## config.mk

```make
export PLATFORM = ihp-sg13g2
export DESIGN_NAME = cmul_arb
export DESIGN_NICKNAME = d
export VERILOG_FILES = /design/src/rtl/cmul_arb_pkg.sv /design/src/rtl/cmul_arb_cmul.sv /design/src/rtl/cmul_arb.sv
export SDC_FILE = /design/constraint.sdc
export NUM_CORES = 1
export LEC_CHECK = 0
export BUFFER_PORTS_ARGS = -buffer_cell sg13g2_buf_2
export CAP_MARGIN = 20
export CORE_MARGIN = 35
export CORE_UTILIZATION = 30
export CTS_CLUSTER_DIAMETER = 60
export DETAILED_ROUTE_END_ITERATION = 16
export PLACE_DENSITY = 0.52
export SETUP_SLACK_MARGIN = 0.05
export SLEW_MARGIN = 40
export SYNTH_ARGS = -nofsm -noshare
export SYNTH_HDL_FRONTEND = slang
export SYNTH_SLANG_ARGS = --single-unit
```

## constraint.sdc

```tcl
create_clock -name clk -period 4.35 [get_ports clk]
set_input_delay 0.2175 -clock clk [delete_from_list [all_inputs] [get_ports clk]]
set_output_delay 0.2175 -clock clk [all_outputs]
set_load 0.02 [all_outputs]
```

## src/rtl/cmul_arb_pkg.sv

```systemverilog
// cmul_arb_pkg: shared FFT widths and requester count for the complex multiplier arbiter
package cmul_arb_pkg;
  localparam int BFLY = 10;
  localparam int TW = 9;
  localparam int WIDTH = BFLY + TW;
  localparam int NREQ = 2;
endpackage

```

## src/rtl/cmul_arb_cmul.sv

```systemverilog
// cmul: combinational signed complex multiply, full product width, wraps without saturation
module cmul #(
  parameter int BFLY = cmul_arb_pkg::BFLY,
  parameter int TW = cmul_arb_pkg::TW,
  parameter int WIDTH = BFLY + TW
) (
  input  logic signed [BFLY-1:0]  re_i,
  input  logic signed [BFLY-1:0]  im_i,
  input  logic signed [TW-1:0]    tw_re_i,
  input  logic signed [TW-1:0]    tw_im_i,
  output logic signed [WIDTH-1:0] re_o,
  output logic signed [WIDTH-1:0] im_o
);
  logic signed [WIDTH-1:0] a, b, c, d;
  assign a = WIDTH'(re_i);
  assign b = WIDTH'(im_i);
  assign c = WIDTH'(tw_re_i);
  assign d = WIDTH'(tw_im_i);
  assign re_o = a * c - b * d;
  assign im_o = b * c + a * d;
endmodule

```

## src/rtl/cmul_arb.sv

```systemverilog
// cmul_arb: round-robin arbiter sharing one two-stage complex multiplier between two requesters
module cmul_arb
  import cmul_arb_pkg::NREQ;
#(
  parameter int BFLY = cmul_arb_pkg::BFLY,
  parameter int TW = cmul_arb_pkg::TW,
  parameter int WIDTH = BFLY + TW
) (
  input  logic                    clk,
  input  logic                    rst_n,
  input  logic [NREQ-1:0]         req_valid,
  output logic [NREQ-1:0]         req_ready,
  input  logic signed [BFLY-1:0]  req0_re,
  input  logic signed [BFLY-1:0]  req0_im,
  input  logic signed [TW-1:0]    req0_tw_re,
  input  logic signed [TW-1:0]    req0_tw_im,
  input  logic signed [BFLY-1:0]  req1_re,
  input  logic signed [BFLY-1:0]  req1_im,
  input  logic signed [TW-1:0]    req1_tw_re,
  input  logic signed [TW-1:0]    req1_tw_im,
  input  logic                    flush,
  output logic                    out_valid,
  output logic                    out_id,
  output logic signed [WIDTH-1:0] out_re,
  output logic signed [WIDTH-1:0] out_im,
  output logic [1:0]              inflight
);
  logic last_q, last_d, fire, gnt_id;
  logic s1_v_q, s1_id_q, s2_v_q, s2_v_d;
  logic signed [BFLY-1:0] s1_re_q, s1_im_q;
  logic signed [TW-1:0] s1_tr_q, s1_ti_q;
  logic signed [WIDTH-1:0] p_re, p_im;
  // last_q=1 means requester 1 won last, so requester 0 takes the next tie
  always_comb begin
    req_ready = (flush || !rst_n) ? '0 : (&req_valid) ? (last_q ? 2'b01 : 2'b10) : req_valid;
    fire = |(req_valid & req_ready);
    gnt_id = req_ready[1];
    last_d = fire ? gnt_id : last_q;
    s2_v_d = s1_v_q && !flush;
  end
  cmul #(.BFLY(BFLY), .TW(TW), .WIDTH(WIDTH)) u_cmul (
    .re_i(s1_re_q), .im_i(s1_im_q), .tw_re_i(s1_tr_q), .tw_im_i(s1_ti_q),
    .re_o(p_re), .im_o(p_im)
  );
  always_ff @(posedge clk or negedge rst_n) begin
    if (!rst_n) begin
      last_q <= 1'b1;
      s1_v_q <= 1'b0;
      s2_v_q <= 1'b0;
      s1_id_q <= 1'b0;
      s1_re_q <= '0;
      s1_im_q <= '0;
      s1_tr_q <= '0;
      s1_ti_q <= '0;
      out_id <= 1'b0;
      out_re <= '0;
      out_im <= '0;
    end else begin
      last_q <= last_d;
      s1_v_q <= fire;
      s2_v_q <= s2_v_d;
      if (fire) begin
        s1_id_q <= gnt_id;
        s1_re_q <= gnt_id ? req1_re : req0_re;
        s1_im_q <= gnt_id ? req1_im : req0_im;
        s1_tr_q <= gnt_id ? req1_tw_re : req0_tw_re;
        s1_ti_q <= gnt_id ? req1_tw_im : req0_tw_im;
      end
      // outputs only move when a result is presented, so they hold while idle
      if (s2_v_d) begin
        out_id <= s1_id_q;
        out_re <= p_re;
        out_im <= p_im;
      end
    end
  end
  assign out_valid = s2_v_q;
  assign inflight = {1'b0, s1_v_q} + {1'b0, s2_v_q};
endmodule

```

* Yosys cells after proc, flatten, opt, wreduce, memory -nomap -nowiden *
Cells that the tools add are included.

word-level totals
  flip-flop bits (word level) = 81
  input bits = 81
  output and inout port bits = 44
  word-level logic and storage cells = 32

cells by class
  add/subtract/negate cells = 3
  multipliers = 4
  multiplexer cells = 7
  bitwise operators = 1
  reduce and logical (&&, ||, !) cells = 6

operators by type and width
  operator           number
  $mul 10x9->19      4
  $mux 10            2
  $add 19x19->19     1
  $sub 19x19->19     1
  $mux 9             2
  $mux 2             3
  $add 1x1->2        1
  $and 2x2->2        1
  $logic_not 1->1    2
  $reduce_and 2->1   1
  $reduce_or 2->1    1
  $logic_and 1x1->1  1
  $logic_or 1x1->1   1

* Depth between registers and ports, before layout *
Gate-level depths: netlist of the first run.

  depth in word-level cells = 5
  gate-level depth with buffers = 31
  mapped depth without buffers = 22

* Hierarchy *
Synthesis of the first run repeated with hierarchy kept, for this count alone.

second synthesis, totals
  cells, all modules = 3755
  area total of the unflattened synthesis = 43059.8 um^2

modules (own cells, without submodules)
  module    instances  cells an instance  area an instance (um^2)
  cmul      1          3381               35778.6
  cmul_arb  1          374                7281.2

* Worst setup path before layout of the first run *
OpenSTA, ideal clock, no wires.

  path kind = reg2reg
  from = register s1_ti_q[2]
  to = register out_re[18]
  library setup time = 0.126 ns
  arrival time = 3.354 ns
  required time = 4.224 ns
  slack = 0.870 ns
  cell stages (with the launch flop) = 28
  buffers on the path = 5
  period minus slack after synthesis = 3.480 ns
  cells stage by stage = dfrbpq_1 buf_8 buf_16 nand2_2 xor2_1 xor2_1 xnor2_1 xor2_1 xnor2_1 xor2_1 buf_8 xnor2_1 mux2_1 or4_1 buf_1 xnor2_1 xnor2_1 o21ai_1 buf_4 a21oi_2 nor3_2 nor4_1 or4_1 o21ai_1 a21oi_1 o21ai_1 xnor2_1 o21ai_1

between the ends
  cells in the longest elaborated chain, start to end = 2

ends and longest elaborated chain
  what                    RTL line             text
  from (decl)             cmul_arb.sv:31       logic signed [TW-1:0] s1_tr_q, s1_ti_q;
  from (signal assigned)  cmul_arb.sv:67       s1_ti_q <= gnt_id ? req1_tw_im : req0_tw_im;
  $mul 10x9->19           cmul_arb_cmul.sv:19  assign re_o = a * c - b * d;
  $sub 19x19->19          cmul_arb_cmul.sv:19
  to (signal assigned)    cmul_arb.sv:72       out_re <= p_re;
  to (decl)               cmul_arb.sv:24       output logic signed [WIDTH-1:0] out_re,

No other way between the ends.
A chain may end at the register's enable or synchronous reset.

* Worst setup path after layout of the first run *
  from = register s1_im_q[1]
  to = register out_re[4]

between the ends
  cells in the longest elaborated chain, start to end = 2

ends and longest elaborated chain
  what                    RTL line             text
  from (decl)             cmul_arb.sv:30       logic signed [BFLY-1:0] s1_re_q, s1_im_q;
  from (signal assigned)  cmul_arb.sv:65       s1_im_q <= gnt_id ? req1_im : req0_im;
  $mul 10x9->19           cmul_arb_cmul.sv:19
  $sub 19x19->19          cmul_arb_cmul.sv:19

No other way between the ends.

==> flow_summary.json, run 1 <==
{
  "cts_tree": "done",
  "timing.final.crit_period_ps": 4348,
  "numCtsBuffers": 17,
  "dieHeight_microns": 449.2,
  "hold_violations": 0,
  "min_path_type": "in2reg",
  "drt_iter0_drc": 1553,
  "die-area_sq_um": 201800,
  "root_buffer": "buf_16",
  "setup_slack_ps": 1.941,
  "hold-worst-slack_ps": 141.8,
  "critPathLaunch": "s1_im_q[1]",
  "wl_per_cell_microns": 30.18,
  "tightest_slew_ps": 466.9,
  "seq_area_frac_synth": 0.09199,
  "grt_pass1_vias": 24890,
  "nWellTaps": 0,
  "gp_congestion": 0.5145,
  "dp_hpwl_mm": 106.9,
  "routed_wirelength_mm": 126.4,
  "synthSimpleGateAreaFrac": 0.2882,
  "rr_worst_depth": 45,
  "remaining_drc_errors": 0,
  "crit_arrival_ps": 4460,
  "path_clk_slew_ps": 30,
  "overflow": 0,
  "cap_violations": 0,
  "ioPinCount": 125,
  "clk_latency_ps": 250,
  "synthXorXnorAreaFrac": 0.2631,
  "rsz0062_at_grt": "true",
  "fmax_ghz": 0.2300,
  "worstSetupPathType": "reg2reg",
  "grt_pass1_wl_mm": 182.5,
  "cts_hold_buf": 0,
  "synthToLayoutAreaGrowth_pct": 5.043,
  "min_from": "req1_re[9]",
  "grt_antenna_before_repair": 0,
  "clkSinkCount": 81,
  "clockBufferDepth": 2,
  "drv_fanout": 1,
  "synthDistinctLibCells": 36,
  "clock-skew-final_ps": 16.71,
  "syn_avg_cell_area_sq_um": 11.22,
  "drive_gt1_frac": 0.08168,
  "cp-start-kind": "flop",
  "final_nets": 4255,
  "grt_usage": 0.07864,
  "crit_path_max_incr_delay_ps": 240,
  "r2r_start": "s1_im_q[1]",
  "muxShareOfSynthArea": 0.01767,
  "rows": 99,
  "syn_area_sq_um": 43140,
  "slew_headroom": 0.8138,
  "core-area_sq_um": 141700,
  "period_share": 0.9996,
  "syn_nets": 3925,
  "violations": "max-fanout violations",
  "dominantRegCellSynth": "dfrbpq_1",
  "drt-pass1-iter-count": 5,
  "grt_max_degree": 17,
  "yosys_warnings": 1,
  "ant_nets": 0,
  "cpMostUsedCell": "buf_1",
  "hold_path_depth": 3,
  "n_fill_cell": 9864,
  "wl_metal2_mm": 62.98,
  "cp_slowest_cell": "dfrbpq_2",
  "n_antenna_cell": 0,
  "cts_max_level": 4,
  "die-width_microns": 449.2,
  "cp_max_fo": 7,
  "dp_slack_ps": -35.14,
  "vias": 26620,
  "via_per_inst": 6.358,
  "synth_compound_area_frac": 0.2159,
  "status": "finished with violations",
  "slew_violations": 0,
  "initial_core_util": 0.3044,
  "setup_viol": 0,
  "synth_seq_cells": 81,
  "synth_comb_area_leader": "simple AND/OR/NAND/NOR gates",
  "route.metal3.wl_mm": 56.41,
  "wl_metal4_mm": 6.753,
  "required_ps": 4470,
  "syn_inst": 3844,
  "cp-end-kind": "flop",
  "port-buffer-count": 124
}
critical path, delay by kind of cell (launching register included):
family,cells,cell delay (ps)
xor+xnor,3,590
mux,1,200
simple gates,1,150
flops,1,240
compound gates,5,420
buf+inv,35,2620
final cells by class:
| class | count | area (sq um) | area share |
|---|---|---|---|
| sequential | 81 | 3993 | 0.08812 |
| inverter | 109 | 613.3 | 0.01353 |
| clock buffer | 17 | 771.1 | 0.01702 |
| multi-input combinational | 3259 | 34000 | 0.7504 |
| timing repair buffer | 706 | 5853 | 0.1292 |
| clock inverter | 15 | 81.65 | 0.001802 |
sequential cells by signal, indices dropped and copies added, names as in the netlist:
name,cells
s1_im_q,10
out_re,19
out_id,1
out_im,19
s1_re_q,10
last_q,1
s1_ti_q,9
s1_v_q,1
out_valid,1
s1_id_q,1
s1_tr_q,9
repair_timing:
item / 4_1_cts / 5_1_grt
setup endpoints to repair: 2 / 12
gates resized for setup: 0 / 93
setup buffers: 1 / 124
pin swaps: 1 / 75
placed cells by master (no fill, tap or decap), drive strengths merged:
| master | count |
|---|---|
| nand3b | 20 |
| nor2 | 279 |
| dfrbpq | 81 |
| xor2 | 205 |
| buf | 723 |
| nand3 | 77 |
| or3 | 18 |
| inv | 124 |
| a21o | 86 |
| and3 | 29 |
| o21ai | 434 |
| nand2b | 83 |
| nor3 | 50 |
| a21oi | 253 |
| or4 | 7 |
| a22oi | 130 |
| and2 | 82 |
| a221oi | 38 |
| mux2 | 42 |
| nand4 | 64 |
| or2 | 68 |
| nor2b | 51 |
| nand2 | 641 |
| nor4 | 11 |
| and4 | 14 |
| xnor2 | 577 |
routing by layer:
metal,global-route usage,vias to the layer above,share of wire
Metal1,-,13430,-
Metal2,0.1874,12320,0.50
Metal3,0.1300,852,0.45
Metal4,0.002139,18,0.053
Metal5,0.0003170,-,0.0018
cell families after synthesis:
logic type	after synthesis
AOI/OAI and AO/OA	941
xor gates and xnor gates	782
buffers and inverters	504
DFF	81
muxes	42
and+or+nand+nor	1494
through the flow:
| step | instance area, sq um | setup TNS (ps) | instances | util |
|---|---|---|---|---|
| after floorplan | 43140 | 0 | 3844 | - |
| after detailed placement | 43160 | -35.14 | 4030 | 0.3045 |
| after global routing | 45320 | -321.8 | 4187 | 0.3198 |
| after CTS | 44020 | 0 | 4063 | 0.3106 |
| final | 45320 | 0 | 4187 | 0.3198 |
| after global placement | 43160 | 0 | 4030 | 0.3045 |
path summary, 6_finish.rpt:
kind / end / slack, ps
min: s1_re_q[9] / 140
max reg2reg: out_re[4] / 2
min in group asynchronous: out_im[10] / 500
max: out_re[4] / 2
max in group asynchronous: s1_im_q[8] / 2760
min reg2reg: out_im[5] / 280
cells in the mapped netlist, drive strengths merged, types with 11 or more instances:
cell / number / area share
a21o: 86 / 0.025
a21oi: 253 / 0.054
a221oi: 38 / 0.013
a22oi: 130 / 0.033
and2: 82 / 0.017
and3: 29 / 0.0085
and4: 14 / 0.0047
buf: 395 / 0.11
dfrbpq: 81 / 0.092
inv: 109 / 0.014
mux2: 42 / 0.018
nand2: 641 / 0.11
nand2b: 83 / 0.017
nand3: 77 / 0.016
nand3b: 20 / 0.0059
nand4: 64 / 0.016
nor2: 279 / 0.047
nor2b: 51 / 0.011
nor3: 50 / 0.011
nor4: 11 / 0.0028
o21ai: 434 / 0.091
or2: 68 / 0.014
or3: 18 / 0.0053
xnor2: 577 / 0.19
xor2: 205 / 0.069
Power of run 1 is left out: the tool's default activity adds up to more than one toggle a clock period on the data nets, which glitch-free logic cannot reach.
==> run 2: changes to the inputs <==
--- a/config.mk
+++ b/config.mk
@@ -11,6 +11,7 @@
 export CORE_UTILIZATION = 30
 export CTS_CLUSTER_DIAMETER = 60
 export DETAILED_ROUTE_END_ITERATION = 16
+export GPL_TIMING_DRIVEN = 0
 export PLACE_DENSITY = 0.52
 export SETUP_SLACK_MARGIN = 0.05
 export SLEW_MARGIN = 40
==> run 2 against run 1 <==
  * Register-to-register slack lost 180 ps
  * The run ends with max-fanout violations, negative setup slack unresolved
  * Non-clock buffer count rose by 472
  * Largest cell class unchanged
  * Clock-buffer cell count unchanged
  * Final area up 17%
  * Global-route usage is 2.4 points higher
==> flow_summary.json, run 2 (same netlist as run 1, synthesis figures left out) <==
{
  "status": "finished with violations",
  "violations": "max-fanout violations, negative setup slack",
  "final_nets": 4727,
  "top_layer": "Metal5",
  "clk_latency_ps": 240,
  "wl_metal4_mm": 20.09,
  "worstSetupPathType": "reg2reg",
  "rows": 99,
  "nWellTaps": 0,
  "hold-worst-slack_ps": 142.6,
  "final_common_cell": "buf_1",
  "grt_max_degree": 17,
  "critical_path_buf_inv_count": 31,
  "remaining_drc_errors": 0,
  "drt-pass1-iter-count": 5,
  "grt_pass1_wl_mm": 227.4,
  "drt_iter0_drc": 2413,
  "grt_antenna_before_repair": 0,
  "setup_viol": 3,
  "numCtsBuffers": 17,
  "wl_per_cell_microns": 35.65,
  "vias": 30050,
  "ioPinCount": 125,
  "route.metal3.wl_mm": 70.51,
  "path_clk_slew_ps": 30,
  "tightest_slew_ps": 640.2,
  "ant_nets": 0,
  "rrSetupSlack_ps": -180,
  "dp_hpwl_mm": 135.7,
  "clock-skew-final_ps": 15.10,
  "rr_worst_depth": 44,
  "required_ps": 4450,
  "grt_usage": 0.1022,
  "timing.final.crit_period_ps": 4526,
  "cts_hold_buf": 0,
  "dieHeight_microns": 449.2,
  "postPlaceCellArea_sq_um": 45860,
  "clkSinkCount": 81,
  "crit_path_max_incr_delay_ps": 200,
  "cap_violations": 0,
  "initial_core_util": 0.3044,
  "reg_top3": "out_im: 19 flops, out_re: 19 flops",
  "fmax_ghz": 0.2209,
  "n_fill_cell": 9605,
  "hold_violations": 0,
  "hold_path_depth": 3,
  "period_share": 1.041,
  "slew_violations": 0,
  "slew_headroom": 0.7447,
  "port-buffer-count": 124,
  "n_antenna_cell": 0,
  "cpMostUsedCell": "buf_1",
  "overflow": 0,
  "cp_num_cells": 44,
  "multi_input_area_sq_um": 34360,
  "wl_metal2_mm": 71.86,
  "cts_max_level": 4,
  "drv_fanout": 1,
  "via_per_inst": 6.450,
  "routed_wirelength_mm": 166.1,
  "gp_congestion": 0.5718,
  "cp-start-kind": "flop",
  "grt_pass1_vias": 27760,
  "min_path_type": "in2reg",
  "cp_slowest_cell": "nor3_2",
  "critPathTopFamily": "buffers and inverters",
  "synthToLayoutAreaGrowth_pct": 22.59,
  "cp_max_fo": 8,
  "drive_gt1_frac": 0.1552,
  "die-width_microns": 449.2,
  "die-area_sq_um": 201800,
  "crit_arrival_ps": 4630,
  "cts_tree": "done",
  "rsz0062_at_grt": "true",
  "finish.utilization": 0.3732,
  "layout_common_cells": "buf_1 (619), nand2_1 (597), xnor2_1 (577), o21ai_1 (434), buf_2 (309)",
  "core-area_sq_um": 141700,
  "final_cell_area_sq_um": 52890,
  "root_buffer": "buf_16",
  "cp-end-kind": "flop",
  "seq_area_sq_um": 3981,
  "final.setup.tns_ps": -336.5,
  "clockBufferDepth": 2,
  "setup_slack_ps": -176.2
}
-- run 2: cell types whose count changed in the layout (fill, tap and decap cells not counted), sizes merged --
cell / before / now
buf: 723 / 1195
-- run 2: cell type report --
cell class / count / share of cell area
Sequential cell: 81 / 0.07527
Buffer: 391 / 0.09678
Inverter: 109 / 0.01228
Timing Repair Buffer: 787 / 0.1499
Multi-Input combinational cell: 3259 / 0.6497
Clock inverter: 15 / 0.001544
Clock buffer: 17 / 0.01458
-- run 2: timing repair --
item / 4_1_cts / 5_1_grt
pin swaps: 184 / 189
setup buffers: 275 / 191
gates resized for setup: 340 / 165
endpoints found under the setup margin: 19 / 12
-- run 2: path summary, 6_finish.rpt --
kind,endpoint,start
hold reg to reg,out_re[6],out_re[6]
max in group asynchronous,s1_ti_q[3],rst_n
setup / recovery,out_im[8],s1_ti_q[3]
setup reg to reg,out_im[8],s1_ti_q[3]
hold / removal,s1_re_q[9],req1_re[9]
min in group asynchronous,out_re[7],rst_n
-- run 2: tightest hold or removal path, cell delays in order --
cell	delay, ps
buf_2	60
nand2_1	30
o21ai_1	40
-- run 2: stage by stage --
stage,worst slack [ps],instances
after floorplan,869.7,3844
after global placement,-648.1,3968
after detailed placement,-1307,4187
after CTS,-22.55,4490
after global routing,-508.9,4659
final,-176.2,4659
-- run 2: metal layers --
layer   up-vias  GRT usage
Metal1    14420          -
Metal4      181    0.02015
Metal2    13650     0.2274
Metal5        -   0.005605
Metal3     1798     0.1626
Power of run 2 is left out for the same reason.
